**src/rtl/lcd_sequencer_if.sv**
```systemverilog
// Transfer handshake between lcd_sequencer and the LCD enable-pulse generator.
interface lcd_sequencer_if;
  logic       oStart;
  logic [7:0] oLCD_DATA;
  logic       oLCD_RS;
  logic       oLCD_RW;
  logic       iDone;

  modport master (output oStart, oLCD_DATA, oLCD_RS, oLCD_RW, input iDone);
  modport slave  (input oStart, oLCD_DATA, oLCD_RS, oLCD_RW, output iDone);
endinterface

```
**src/rtl/lcd_sequencer.sv**
```systemverilog
// HD44780-style init + two-line refresh sequencer over a 32-byte character buffer.
// Optional LCD_AUTO_REFRESH_EN: refresh frames run back-to-back without requests.
module lcd_sequencer #(
  parameter int unsigned PWRUP_CYCLES = 1000000,
  parameter int unsigned GAP_CYCLES   = 100000
) (
  input  logic              iCLK,
  input  logic              iRST_N,
  input  logic              iWR,
  input  logic [4:0]        iWR_ADDR,
  input  logic [7:0]        iWR_DATA,
  input  logic              iRefresh,
  lcd_sequencer_if.master   lcd,
  output logic              oBusy,
  output logic              oInit_Done,
  output logic              oFrame_Done
);

  localparam int unsigned MAXC = (PWRUP_CYCLES > GAP_CYCLES) ? PWRUP_CYCLES : GAP_CYCLES;
  localparam int unsigned CW   = $clog2(MAXC + 1);

`ifdef LCD_AUTO_REFRESH_EN
  localparam logic AUTO_REFRESH = 1'b1;
`else
  localparam logic AUTO_REFRESH = 1'b0;
`endif

  typedef enum logic [2:0] {
    S_PWRUP, S_INIT, S_IDLE, S_LOAD, S_START, S_WAIT, S_GAP
  } state_t;

  state_t          state_q, state_d;
  logic [CW-1:0]   cnt_q, cnt_d;
  logic [5:0]      idx_q, idx_d;
  logic            pend_q, pend_d;
  logic            init_done_q, init_done_d;
  logic            frame_done_q, frame_done_d;
  logic            done_q;
  logic [7:0]      data_q, data_d;
  logic            rs_q, rs_d;
  logic [7:0]      buf_q [32];
  logic [7:0]      buf_d [32];

  logic [7:0]      item_data;
  logic            item_rs;
  logic [4:0]      buf_addr;
  logic [7:0]      buf_char;
  logic            start_req;

  // Write-through bypass so a character written during its own LOAD is sent.
  assign buf_char  = (iWR && (iWR_ADDR == buf_addr)) ? iWR_DATA : buf_q[buf_addr];
  assign start_req = pend_q | iRefresh | AUTO_REFRESH;

  always_comb begin
    item_data = '0;
    item_rs   = 1'b0;
    buf_addr  = '0;
    if (!init_done_q) begin
      case (idx_q[1:0])
        2'd0:    item_data = 8'h38;
        2'd1:    item_data = 8'h0C;
        2'd2:    item_data = 8'h01;
        default: item_data = 8'h06;
      endcase
    end else if (idx_q == 6'd0) begin
      item_data = 8'h80;
    end else if (idx_q == 6'd17) begin
      item_data = 8'hC0;
    end else begin
      buf_addr  = (idx_q < 6'd17) ? 5'(idx_q - 6'd1) : 5'(idx_q - 6'd2);
      item_data = buf_char;
      item_rs   = 1'b1;
    end
  end

  always_comb begin
    state_d      = state_q;
    cnt_d        = cnt_q;
    idx_d        = idx_q;
    pend_d       = pend_q;
    init_done_d  = init_done_q;
    frame_done_d = 1'b0;
    data_d       = data_q;
    rs_d         = rs_q;
    buf_d        = buf_q;
    if (iWR) buf_d[iWR_ADDR] = iWR_DATA;

    // Requests before init completes fold into the mandatory post-init refresh.
    if (iRefresh && init_done_q && (state_q != S_IDLE)) pend_d = 1'b1;

    case (state_q)
      S_PWRUP: begin
        if (cnt_q == CW'(PWRUP_CYCLES - 1)) begin
          cnt_d   = '0;
          idx_d   = '0;
          state_d = S_INIT;
        end else begin
          cnt_d = cnt_q + 1'b1;
        end
      end
      S_INIT: begin
        if (idx_q == 6'd4) begin
          init_done_d = 1'b1;
          idx_d       = '0;
        end
        state_d = S_LOAD;
      end
      S_IDLE: begin
        if (start_req) begin
          pend_d  = 1'b0;
          idx_d   = '0;
          state_d = S_LOAD;
        end
      end
      S_LOAD: begin
        data_d  = item_data;
        rs_d    = item_rs;
        state_d = S_START;
      end
      S_START: state_d = S_WAIT;
      S_WAIT: begin
        if (lcd.iDone && !done_q) begin
          cnt_d   = '0;
          state_d = S_GAP;
        end
      end
      S_GAP: begin
        if (cnt_q == CW'(GAP_CYCLES - 1)) begin
          cnt_d = '0;
          idx_d = idx_q + 1'b1;
          if (!init_done_q) begin
            state_d = S_INIT;
          end else if (idx_d == 6'd34) begin
            frame_done_d = 1'b1;
            state_d      = S_IDLE;
          end else begin
            state_d = S_LOAD;
          end
        end else begin
          cnt_d = cnt_q + 1'b1;
        end
      end
      default: state_d = S_PWRUP;
    endcase
  end

  always_ff @(posedge iCLK or negedge iRST_N) begin
    if (!iRST_N) begin
      state_q      <= S_PWRUP;
      cnt_q        <= '0;
      idx_q        <= '0;
      pend_q       <= 1'b0;
      init_done_q  <= 1'b0;
      frame_done_q <= 1'b0;
      done_q       <= 1'b0;
      data_q       <= '0;
      rs_q         <= 1'b0;
      for (int unsigned i = 0; i < 32; i++) buf_q[i] <= 8'h20;
    end else begin
      state_q      <= state_d;
      cnt_q        <= cnt_d;
      idx_q        <= idx_d;
      pend_q       <= pend_d;
      init_done_q  <= init_done_d;
      frame_done_q <= frame_done_d;
      done_q       <= lcd.iDone;
      data_q       <= data_d;
      rs_q         <= rs_d;
      buf_q        <= buf_d;
    end
  end

  assign lcd.oStart    = (state_q == S_START);
  assign lcd.oLCD_DATA = (state_q == S_LOAD) ? item_data : data_q;
  assign lcd.oLCD_RS   = (state_q == S_LOAD) ? item_rs : rs_q;
  assign lcd.oLCD_RW   = 1'b0;
  assign oBusy         = (state_q != S_IDLE) | pend_q | AUTO_REFRESH;
  assign oInit_Done    = init_done_q;
  assign oFrame_Done   = frame_done_q;

endmodule

```
**src/flat_wrapper.sv**
```systemverilog
// flat-port wrapper written by rule: the top's interface ports become plain ports
module lcd_sequencer_flat 
#(
  parameter int unsigned PWRUP_CYCLES = 1000000,
  parameter int unsigned GAP_CYCLES   = 100000
)
  (iCLK, iRST_N, iWR, iWR_ADDR, iWR_DATA, iRefresh, oBusy, oInit_Done, oFrame_Done, lcd_oStart, lcd_oLCD_DATA, lcd_oLCD_RS, lcd_oLCD_RW, lcd_iDone);
  lcd_sequencer_if lcd_i ();
  input  logic iCLK;
  input  logic iRST_N;
  input  logic iWR;
  input  logic [4:0] iWR_ADDR;
  input  logic [7:0] iWR_DATA;
  input  logic iRefresh;
  output logic oBusy;
  output logic oInit_Done;
  output logic oFrame_Done;
  output wire logic [$bits(lcd_i.oStart)-1:0] lcd_oStart;
  output wire logic [$bits(lcd_i.oLCD_DATA)-1:0] lcd_oLCD_DATA;
  output wire logic [$bits(lcd_i.oLCD_RS)-1:0] lcd_oLCD_RS;
  output wire logic [$bits(lcd_i.oLCD_RW)-1:0] lcd_oLCD_RW;
  input wire logic [$bits(lcd_i.iDone)-1:0] lcd_iDone;
  assign lcd_oStart = lcd_i.oStart;
  assign lcd_oLCD_DATA = lcd_i.oLCD_DATA;
  assign lcd_oLCD_RS = lcd_i.oLCD_RS;
  assign lcd_oLCD_RW = lcd_i.oLCD_RW;
  assign lcd_i.iDone = lcd_iDone;
  lcd_sequencer #(.PWRUP_CYCLES(PWRUP_CYCLES), .GAP_CYCLES(GAP_CYCLES)) u_core (.iCLK(iCLK), .iRST_N(iRST_N), .iWR(iWR), .iWR_ADDR(iWR_ADDR), .iWR_DATA(iWR_DATA), .iRefresh(iRefresh), .lcd(lcd_i), .oBusy(oBusy), .oInit_Done(oInit_Done), .oFrame_Done(oFrame_Done));
endmodule
```
**config.mk**
```make
export PLATFORM = asap7
export DESIGN_NAME = lcd_sequencer_flat
export DESIGN_NICKNAME = d
export VERILOG_FILES = /design/src/rtl/lcd_sequencer_if.sv /design/src/rtl/lcd_sequencer.sv /design/src/flat_wrapper.sv
export SDC_FILE = /design/constraint.sdc
export NUM_CORES = 1
export LEC_CHECK = 0
export ABC_CLOCK_PERIOD_IN_PS = 690
export BUFFER_PORTS_ARGS = -buffer_cell BUFx2_ASAP7_75t_R
export CAP_MARGIN = 30
export CELL_PAD_IN_SITES_DETAIL_PLACEMENT = 2
export CELL_PAD_IN_SITES_GLOBAL_PLACEMENT = 2
export CORE_MARGIN = 1.5
export CORE_UTILIZATION = 40
export CORNER = BC
export DETAILED_ROUTE_END_ITERATION = 10
export PLACE_DENSITY_LB_ADDON = 0.1
export SLEW_MARGIN = 20
export SYNTH_ARGS = -nofsm -noshare
export SYNTH_HDL_FRONTEND = slang
export SYNTH_SLANG_ARGS = --single-unit
```
**constraint.sdc**
```tcl
# times in ps, capacitances in fF
create_clock -name iCLK -period 690 [get_ports iCLK]
set_clock_uncertainty 10 [all_clocks]
set_input_delay 69 -clock iCLK [delete_from_list [all_inputs] [get_ports iCLK]]
set_output_delay 69 -clock iCLK [all_outputs]
set_load 1 [all_outputs]
```
==> results of run 1 <==
-- kinds of logic after synthesis --
group / share of synthesized area [%]
flops: 47.2
xor+xnor: 0.950
compound gates: 22.9
other cells: 0.0365
simple gates: 23.4
buf+inv: 5.46
-- cell usage after synthesis, types with 3 or more instances --
master | instances | area [µm²]
NOR2x1 | 105 | 9.19
OR3x1 | 17 | 1.49
AND4x1 | 51 | 5.21
OAI21x1 | 19 | 2.22
AND2x4 | 3 | 0.437
AND2x2 | 65 | 5.69
AOI211x1 | 6 | 1.05
OA222x2 | 6 | 1.05
XOR2x2 | 5 | 0.802
AO22x1 | 7 | 0.919
NAND2x1 | 210 | 18.4
OA211x2 | 20 | 2.33
AO21x1 | 222 | 19.4
AO221x1 | 38 | 5.54
OR4x1 | 29 | 2.96
OR2x2 | 8 | 0.700
AND3x1 | 114 | 9.97
BUFx2 | 135 | 9.84
AO32x1 | 6 | 0.700
AOI21x1 | 15 | 1.75
DFFASRHQNx1 | 298 | 113
OR5x1 | 12 | 1.40
INVx1 | 44 | 1.92
AOI221x1 | 3 | 0.612
AOI22x1 | 4 | 0.583
OA21x2 | 176 | 18.0
XNOR2x2 | 7 | 1.12
BUFx3 | 9 | 0.787
-- flip-flops by register name, indices dropped and copies added (netlist names) --
register and cells:
u_core.oFrame_Done 1, u_core.state_q 3, u_core.oInit_Done 1, u_core.pend_q 1
u_core.data_q 8, u_core.cnt_q 20, u_core.done_q 1, u_core.rs_q 1
u_core.buf_q 256, u_core.idx_q 6
-- cell type report --
cell class | instances | area [µm²] | area share [%]
tie cells | 299 | 13.1 | 5.07
multi-input cells | 1160 | 113 | 43.9
repair buffers | 49 | 4.27 | 1.66
clock buffers | 26 | 6.69 | 2.60
clock inverters | 4 | 0.335 | 0.130
well taps | 180 | 5.25 | 2.04
inverters | 44 | 1.92 | 0.747
flip-flops and latches | 298 | 113 | 43.8
-- layer usage --
metal / vias up / share of wire [%]
M1: 5922 / -
M4: 71 / 6.4
M7: - / 0
M6: 0 / 0
M3: 840 / 50
M2: 10400 / 41
M5: 0 / 2.0
-- worst max-delay path by stage --
stage | slack [ps] | to | cells after the start
3_3_place_gp | 185 | lcd_oLCD_DATA[7] | 10
3_5_place_dp | 176 | lcd_oLCD_DATA[7] | 10
5_1_grt | 74 | lcd_oLCD_DATA[4] | 10
4_1_cts | 97 | lcd_oLCD_DATA[4] | 10
2_1_floorplan | 342 | lcd_oLCD_DATA[4] | 11
6_report | 92 | lcd_oLCD_DATA[4] | 10
-- what timing repair did --
item,in CTS,in global routing
gates resized for setup,0,0
setup buffers,0,0
hold buffers,4,0
endpoints found under the hold margin,20,0
-- power breakdown --
group	leakage (nW)	switching [mW]	total (mW)	internal, mW
logic	89.5	0.154	0.360	0.206
clock network	6.81	0.241	0.514	0.273
registers	36.5	0.0922	0.833	0.740
total	133	0.487	1.71	1.22
-- through the flow --
| stage | util [%] | worst slack (ps) | area [µm²] |
|---|---|---|---|
| 6_report | 43.5 | 91.6 | 258 |
| 5_1_grt | 43.5 | 74.4 | 258 |
| 4_1_cts | 43.4 | 97.3 | 257 |
| 3_5_place_dp | 42.2 | 176 | 250 |
| 3_3_place_gp | 42.2 | 185 | 250 |
| 2_1_floorplan | - | 342 | 252 |
-- worst reg2reg max path, stage delays in order, from the launching register on --
cell and delay (ps):
DFFASRHQNx1 81, INVx1 47, OR3x1 67, AND3x1 59
BUFx3 42, AND3x1 47, OR4x1 26, AO21x1 20
AO32x1 26, AOI21x1 14
==> impl.org, run 1 <==
** Worst setup path
- STA classifies the critical path startpoint as a register.
- CP cell instances :: INVx1 -> NAND2x1 -> AND3x1 -> BUFx3 -> AND3x1 -> OR4x1 -> AOI21x1 -> OR5x1 -> OA211x2 -> BUFx2
- At the worst endpoint, the arrival time is 519 ps.
- Kind of cell with the highest combined delay on the critical path :: simple AND/OR/NAND/NOR gates
- The critical path contains buffers and inverters numbering 3 combined.
- Type of the worst setup path :: reg -> out
- Data required time of the worst path :: ~610 ps
- Worst reg2reg path depth :: 9
- Along the worst path, the maximum fanout reaches 32.
- For this run, the slowest stage of the critical path takes 81 ps.
- Cell occurring most often along the worst timing path :: AND3x1
- Crit Reg-Reg Endpoint :: u_core.data_q[3]
- First element of the critical path :: u_core.idx_q[0]
- CP max-delay cell :: DFFASRHQNx1
- R2r startpoint :: u_core.idx_q[0]
- R2r setup slk :: about 240 ps
- The worst setup path is captured at a primary output.

** Detailed routing
- The detailed router placed 17300 vias in this run.
- The detail route stage leaves a number of antenna-violating nets equal to 0.
- Wire length after detailed routing :: about 6.6 mm
- Routed length on M4 :: about 420 µm
- In the routed design, unresolved DRC markers number 0.
- In the detailed route, the total length drawn on M3 is approximately 3.3 mm.
- Dividing the detail-routed wire length by the instance count gives 3.18 µm.
- Pre-antenna DRT Iters :: 4
- For this block, wires on M2 add up to roughly 2.7 mm.
- Drt first-iter violations :: 434
- Routed via count divided by cell count :: 8.39

** STA
- Peak clock frequency supported by timing :: around 1700 MHz
- Number of max-slew violations in the final report :: 0
- Share of the cycle needed by the critical path after routing :: between 80% and 90%
- Setup violations remaining at the end of the flow were counted as 0.
- Setup repair after global routing left no endpoint under its margin.
- Measured against its own limit, the worst slew margin works out to between 30% and 40%.
- Final sum of negative setup slack :: 0 ps
- The worst path in the final design needs a cycle of ~600 ps, including I/O delays and setup.
- At the pin with the least slew margin, the transition time is roughly 210 ps.
- Final Hold Vio Count :: 0
- Hold_ws :: between 6 and 7 ps

** Layout
- Area added between synthesis and finish :: 7.71%
- Fill cell count :: around 3600
- In the final layout, the share of cells above drive strength 1 is between 10% and 20%.
- The repair_antennas step left the layout with diodes totalling 0.
- The final layout contains between 1500 and 2000 nets.
- Highest-count cells in the layout ignoring fill and taps :: DFFASRHQNx1, TIEHIx1, AO21x1
- Final cell count without fillers :: slightly above 2000

** GRT
- Fraction of M3 tracks used by global routing :: 21.3%
- Across every metal layer, demand over resource in global routing totals 10.2%.
- The number of global-route vias before repair came to ~16000.
- Gr ovfl total :: 0
- In the global route stage, M4 resource usage came out at between 1 and 1.5%.
- The layer flagged by global routing as most heavily used is M2.
- Global-route wire length before repair :: just under 10 mm
- For this run, global-route usage on M2 was measured as roughly a quarter.
- Entering global routing, the biggest net connects just over 100 pins.

** Power
- Power spread over the standard cell area amounts to around 6600 nW/µm².
- Power consumption :: ~1.7 mW
- The analysis attributes to cell leakage a power of about 130 nW.
- IR analysis of the VDD net gives a maximum drop of a little under 3 mV.

** Yosys
- Number of standard cells after synthesis :: roughly 1700
- After synthesis the netlist holds a flip-flop and latch count of 298.
- Yosys warning total :: 1
- After synthesis the cells add up to 239 µm².
- In the synthesized netlist the async set-or-reset flop fraction comes to 100%.
- Mean instance size in the synthesized netlist :: ~0.14 µm²
- The share of the Yosys chip area taken by registers is a little under half.
- The synthesized netlist contains 40 unique library cells.
- In the synthesized netlist the dominant register cell turns out to be DFFASRHQNx1.

** Clock network
- Clock Path Buffers :: 3
- The clock reaches the later pin of the worst-skew pair after slightly above 70 ps.
- CTS built an H-tree with a depth of 1.
- Clock tree root buffer cell :: BUFx8
- TritonCTS clock tree :: built
- Counting the buffers created by CTS gives 18.
- Number of clock sinks seen by CTS :: 298
- Clock-pin slew reported for the worst setup and hold paths after clock tree synthesis :: 15 ps

** Worst hold path
- Hold/Removal Path Class :: in -> reg
- Min-Delay Endpoint :: u_core.done_q
- Depth of the worst hold-timing path :: 2
- Hold Startpoint :: lcd_iDone

** Outcome
- Status :: finished, final reports clean

** Floorplan
- Row generation in the floorplan step produced 90 rows.
- In this run the count of I/O pins placed on the die edge is 32.
- Initial standard-cell utilization of the core :: 40.4%
- The total area inside the core boundary comes to roughly 600 µm².
- From bottom edge to top edge, the die measures 27.5 µm.
- In this run the horizontal extent of the chip is between 20 and 30 µm.
- DIE AREA :: roughly 750 µm²

** Job
- Max-cap violations in this run came to 0.

** Place
- HPWL after DPL :: between 4 and 5 mm
- Placed insts :: 2025
- At the end of routability-driven placement, the weighted congestion stood at around 0.58.
- Port Buf Inserts :: 30
No activity file was read; power rests on OpenSTA's default activity.
==> run 2: changes to the inputs <==
- CAP_MARGIN: 30 -> unset
- MAX_ROUTING_LAYER: unset -> M5
- REMOVE_ABC_BUFFERS: unset -> 1
==> run 2 against run 1 <==
Combinational power hardly changed. Global-route usage is 2.9 points higher. Via count is 0.39% lower. Final cell count hardly changed. Largest cell class unchanged. Design area is 0.14% higher. Register-to-register slack better by 6 ps. Sequential share of layout area is 0.062 points lower. Sequential power hardly changed. Total power is 0.75% higher.
==> impl.org, run 2 (same netlist as run 1, synthesis figures left out) <==
** Outcome
- The run finished with clean final reports.

** STA
- RSZ-0062 raised after global routing :: false
- The final max-slew violation count is 0.
- Setup violations remaining at the end of the flow were counted as 0.
- Actual transition at the worst max-transition pin :: around 200 ps
- The worst pin sits at a relative slew slack of a little under two fifths.
- Final period demand of the worst path :: between 500 and 600 ps
- Share of the cycle needed by the critical path after routing :: a little under nine tenths
- Final sum of negative setup slack :: 0 ps
- Peak clock frequency supported by timing :: 1700 MHz
- Setup WS post-layout :: roughly 100 ps
- Final Hold Vio Count :: 0

** GRT
- For this run, global-route usage on M3 was measured as roughly a fifth.
- In the global route stage, M2 resource usage came out at between 20% and 30%.
- Gr ovfl total :: 0
- Vias in the first global route :: between 15000 and 20000
- The first global-routing pass estimated approximately 9.7 mm of wire.
- GRT Resource Usage Total :: a little over an eighth
- Routing usage on M4 :: 1.41%
- Busiest metal layer after global routing :: M2
- Entering global routing, the biggest net connects 98 pins.

** Floorplan
- In this run the standard cell core region covers approximately 590 µm².
- The initialized floorplan defines 90 standard-cell rows.
- DIE AREA :: ~750 µm²
- In this run the horizontal extent of the chip is between 20 and 30 µm.
- Measured along the y axis, the die boundary spans between 20 and 30 µm.
- Initial standard-cell utilization of the core :: roughly two fifths
- During I/O placement, the number of pins put on the boundary was 32.

** Detailed routing
- After the first detailed-routing iteration, the DRC count stood at 491.
- In this run the remaining antenna-violating nets after routing total 0.
- In the routed layout, each cell is associated on average with a via count of ~8.3.
- The routed layout has 17200 vias.
- Pre-antenna DRT Iters :: 4
- Wire length after detailed routing :: 6.52 mm
- Drt drc :: 0
- Dividing the detail-routed wire length by the instance count gives 3.16 µm.

** Layout
- Highest-count cells in the layout ignoring fill and taps :: DFFASRHQNx1, TIEHIx1, AO21x1
- Diodes inserted :: 0
- The largest registers in the layout are u_core.buf_q: 256 flops, u_core.cnt_q: 20 flops, u_core.data_q: 8 flops.
- u_core.buf_q holds more flip-flops than any other register.
- Count of nets after finishing :: between 1500 and 2000
- Area added between synthesis and finish :: 7.86%
- Layout cell share with drive strength beyond 1 :: between 10% and 20%
- The register with the most flip-flops in the layout has ~260 of them.
- Final core utilization :: between 40% and 50%

** Clock network
- Clock tree root buffer cell :: BUFx8
- Clock-pin slew was measured on the worst setup and hold paths at between 10 and 15 ps.
- TritonCTS clock tree :: built
- In this run the number of H-tree levels came out at 1.
- Number of clock sinks seen by CTS :: ~300
- Total CTS buffers :: 19
- Clock Path Buffers :: 3
- Clock Latency Late Sink :: between 60 and 70 ps

** Worst setup path
- Traced cell by cell, the critical path runs through XNOR2x1 -> AO21x2 -> OR3x1 -> BUFx3 -> AND3x1 -> OR4x1 -> AO21x1 -> AO32x1 -> AOI21x1 -> BUFx2.
- Worst Path Max Fanout :: 32
- STA puts the critical path data required time at just over 600 ps.
- In this run the critical register-to-register path is captured at u_core.data_q[1].
- Kind of cell with the highest combined delay on the critical path :: simple AND/OR/NAND/NOR gates
- For this run, the slowest stage of the critical path takes between 90 and 100 ps.
- Across all register-to-register paths, the minimum setup slack is between 200 and 250 ps.
- STA classifies the critical path startpoint as a register.
- The critical path in this run is classified as reg -> out.
- Critical path capture point type :: primary output
- The startpoint identified for the worst register-to-register timing path is u_core.idx_q[0].
- Buffer and inverter count on the worst path :: 2
- Crit path arrival time :: ~510 ps
- The number of cells on the worst reg-to-reg path is 9.
- CP max-delay cell :: OR3x1

** Place
- Placer congestion estimate :: around 0.63
- HPWL after DPL :: just over 4 mm
- Before CTS, the worst setup slack after placement is between 150 and 200 ps.
- Port Buf Inserts :: 30

** Power
- Power consumption :: around 1.7 mW
- Across the VDD grid, the largest voltage drop is about 2.1 mV.
- Leakage dissipation :: ~130 nW
- Power per unit of standard cell area :: between 6000 and 7000 nW/µm²

** Job
- Across the run, the number of max-cap violations was 0.

** Worst hold path
- Hold/Removal Path Class :: in -> async
## run 2: changes by cell type in the layout (fill, tap and decap cells not counted), sizes merged
cell | before | now
BUF | 75 | 72
INV | 48 | 51
CKINVDC | 0 | 1
## run 2: layout make-up
| type | count | area [µm²] |
|---|---|---|
| sequential | 298 | 113 |
| tie | 299 | 13.1 |
| multi-input combinational | 1160 | 113 |
| clock buffer | 24 | 6.66 |
| fill | 3538 | 335 |
| clock inverter | 8 | 0.919 |
| inverter | 44 | 1.92 |
| tap | 180 | 5.25 |
| timing repair buffer | 48 | 4.14 |
## run 2: report_power, final
part / internal [mW] / switching (mW)
Clock: 0.280 / 0.250
Combinational: 0.206 / 0.153
Sequential: 0.740 / 0.0906
Total: 1.23 / 0.494
## run 2: worst max path at each step
| stage | from | endpoint | depth (start not counted) |
|---|---|---|---|
| after detailed placement | u_core.idx_q[0] | lcd_oLCD_DATA[0] | 10 |
| after floorplan | u_core.idx_q[0] | lcd_oLCD_DATA[4] | 8 |
| after global placement | u_core.idx_q[0] | lcd_oLCD_DATA[0] | 10 |
| after CTS | u_core.idx_q[0] | lcd_oLCD_DATA[5] | 10 |
| after global routing | u_core.idx_q[0] | lcd_oLCD_DATA[0] | 10 |
| final | u_core.idx_q[0] | lcd_oLCD_DATA[1] | 10 |
## run 2: routing by layer
layer	share of wire, %	vias to the layer above	routed length (µm)
M1	-	5923	-
M2	43	10400	2790
M3	49	761	3190
M4	6.5	78	421
M5	1.8	0	120
M6	0	0	0
M7	0	-	0
## run 2: stage by stage
stage                     instance area, µm²  instances  hold WS (ps)
after floorplan                          241       1801          27.3
after global placement                   250       2025          27.7
after detailed placement                 250       2025          26.8
after CTS                                258       2060          6.33
after global routing                     258       2061          8.35
final                                    258       2061          7.76
## run 2: repair_timing
action / in CTS / in global routing
setup buffers: 0 / 0
endpoints found under the hold margin: 22 / 0
resized for setup: 0 / 0
hold buffers: 3 / 0
## run 2: worst register-to-register path: cells and delay by family (launching register included)
| kind | cells | stage delay [ps] |
|---|---|---|
| AOI/OAI and AO/OA | 4 | 92 |
| and+or+nand+nor | 3 | 157 |
| xor gates and xnor gates | 1 | 37 |
| buffers and inverters | 1 | 59 |
| DFF | 1 | 78 |
==> run 3: changes to the inputs <==
--- a/constraint.sdc
+++ b/constraint.sdc
@@ -5,2 +5,2 @@
 set_output_delay 69 -clock iCLK [all_outputs]
-set_load 1 [all_outputs]
+set_load 10 [all_outputs]
==> run 3 against run 2 <==
Sequential power is essentially flat. Clock power down 0.9%. Routed wire length is 1.4% higher. Critical endpoint is now lcd_oLCD_DATA[7]. Largest cell class unchanged.
==> impl.org, run 3 (same netlist as run 1, synthesis figures left out) <==
** Outcome
- Status :: finished, final reports clean

** Power
- The completed layout was analyzed and its total power is 1.72 mW.
- The worst-case IR drop observed on VDD is around 2.6 mV.
- Part of the total power dissipated in the clock network :: between 30% and 40%
- Leakage dissipation :: around 130 nW
- For this design the ratio of total power to cell area is 6650 nW/µm².
- Combinational group share of total power :: between 20% and 30%
- The share of total power dissipated in sequential elements is 48.5%.
- Sw Share :: between 20 and 30%
- Pint :: around 1.2 mW
- Summed over all nets, the switching power comes to between 400 and 500 µW.

** Place
- HPWL after DPL :: 4.13 mm
- The placed instances occupy a cell area of 250 µm².
- Input and output buffers added on the ports amount to 30.
- Placer congestion estimate :: roughly 0.66

** Layout
- Count of nets after finishing :: about 1900
- From synthesis to final layout, the design area changed by 7.80%.
- Register bank with the most flops :: u_core.buf_q
- Layout cell share with drive strength beyond 1 :: between 15 and 20%
- Top flop regs :: u_core.buf_q: 256 flops, u_core.cnt_q: 20 flops, u_core.data_q: 8 flops
- Diodes inserted :: 0
- The register with the most flip-flops in the layout has 256 of them.
- Highest-count cells in the layout ignoring fill and taps :: DFFASRHQNx1, TIEHIx1, AO21x1
- Layout Cell Area excl Fill :: ~260 µm²

** Detailed routing
- Routed Antenna Nets :: 0
- The pre-antenna-repair detailed-routing pass consisted of 4 iterations.
- For this block, wires on M2 add up to approximately 2.7 mm.
- After the first detailed-routing iteration, the DRC count stood at around 420.
- For this run, design rule violations remaining after detail routing come to 0.
- For this block, the routed nets add up to between 6 and 7 mm of wire.
- The routed layout has between 15000 and 20000 vias.
- In the routed layout, each cell is associated on average with a via count of slightly above 8.
- Wire length per cell :: 3.20 µm
- Detailed routing placed a total of between 3 and 4 mm of wire on M3.
- Routed length on M4 :: ~460 µm

** Worst setup path
- The critical path is of the reg -> out type.
- CP max-delay cell :: DFFASRHQNx1
- Data required time of the worst path :: slightly above 600 ps
- STA classifies the critical path endpoint as a primary output.
- Crit path arrival time :: a little over 500 ps
- The signal on the critical path passes through INVx1 -> OR3x1 -> BUFx3 -> NAND2x1 -> BUFx3 -> AO21x1 -> OA211x2 -> AO22x1 -> OR5x1 -> OAI21x1 -> BUFx2.
- Max stage delay on crit path :: a little under 80 ps
- Worst Path Max Fanout :: a little over 60
- Cell occurring most often along the worst timing path :: BUFx3
- Worst setup SP type :: register

** Floorplan
- Width of the die :: roughly 27 µm
- Initial standard-cell utilization of the core :: approximately two fifths
- The die covers roughly 750 µm².
- Placeable Area :: a little under 600 µm²
- Total number of placement rows :: 90
- Chip height :: approximately 27 µm
- Top Ports :: 32

** Clock network
- Clock Path Buffers :: 3
- Clock tree root buffer cell :: BUFx8
- # Post-CTS Setup Buffers :: 0
- Clock-pin slew reported for the worst setup and hold paths after clock tree synthesis :: between 10 and 15 ps
- The clock drives about 300 sinks.
- TritonCTS built the clock tree.
- In this run the number of H-tree levels came out at 1.
- Clock Latency Late Sink :: just under 70 ps
- In this run, CTS created clock tree buffers numbering 18.

** STA
- Peak clock frequency supported by timing :: approximately 1700 MHz
- Final-report setup violation count :: 0
- The number of hold violations in the final report is 0.
- Across all hold checks on the routed design, the worst slack comes to around 12 ps.
- Actual transition at the worst max-transition pin :: around 260 ps
- Measured against its own limit, the worst slew margin works out to around a fifth.
- Final sum of negative setup slack :: 0 ps
- Subtracting the final worst setup slack from the clock period gives slightly below 600 ps.
- Share of the cycle needed by the critical path after routing :: a little under nine tenths
- Setup repair after global routing left no endpoint under its margin.
- Number of max-slew violations in the final report :: 0

** GRT
- Vias in the first global route :: about 16000
- Entering global routing, the biggest net connects 84 pins.
- Gr ovfl total :: 0
- GRT Resource Usage Total :: roughly an eighth
- Global-route wire length before repair :: 9.73 mm

** Job
- Max-cap violations in this run came to 0.

** Worst hold path
- In this run the worst hold path is classified as in -> async.
[run 3: layout make-up]
type	count	area [µm²]
fill	3568	335
tie	299	13.1
tap	180	5.25
clock inverter	3	0.248
timing repair buffer	49	4.26
sequential	298	113
multi-input combinational	1160	113
inverter	44	1.92
clock buffer	28	7.09
[run 3: power by group through the flow]
| stage | clock network, mW | registers (mW) | logic (mW) |
|---|---|---|---|
| final | 0.525 | 0.832 | 0.359 |
| after CTS | 0.533 | 0.833 | 0.358 |
| after global routing | 0.550 | 0.838 | 0.376 |
| after global placement | 0 | 0.845 | 0.351 |
| after floorplan | 0 | 0.830 | 0.298 |
| after detailed placement | 0 | 0.845 | 0.355 |
[run 3: path summary, 6_finish.rpt]
path                       cells after the start             from                end  slack, ps
setup reg to reg                              10  u_core.idx_q[0]   u_core.data_q[7]        253
hold reg to reg                                1      u_core.rs_q        u_core.rs_q         28
min in group iCLK                              4         iRefresh      u_core.pend_q         17
setup / recovery                              11  u_core.idx_q[0]   lcd_oLCD_DATA[7]        102
hold / removal                                 3           iRST_N  u_core.buf_q[186]         12
max in group asynchronous                      5           iRST_N  u_core.buf_q[101]        478
[run 3: per-layer routing]
layer  part of all wire (%)  global-route usage, %  vias up
M1                        -                      -     5922
M2                       41                   25.0    10300
M3                       50                   21.1      737
M4                      7.0                   1.76       94
M5                      2.0                   1.64        0
M6                        0                      -        0
M7                        0                      -        -
[run 3: per-stage QoR]
stage,utilization (%),setup WS (ps),cells
2_1_floorplan,-,77.7,1801
3_3_place_gp,42.2,190,2024
3_5_place_dp,42.2,182,2024
4_1_cts,43.4,105,2060
5_1_grt,43.5,81.6,2061
6_report,43.5,102,2061
[run 3: critical path, delay by kind of cell, from the launching register on]
family | cells | cell delay (ps)
AND/OR/NAND/NOR | 3 | 71
flip-flops | 1 | 78
AO/OA/AOI/OAI | 4 | 82
buffers and inverters | 4 | 165
[run 3: timing repair]
item                                   in CTS  in global routing
hold buffers                                5                  0
resized for setup                           0                  0
endpoints found under the hold margin       8                  0
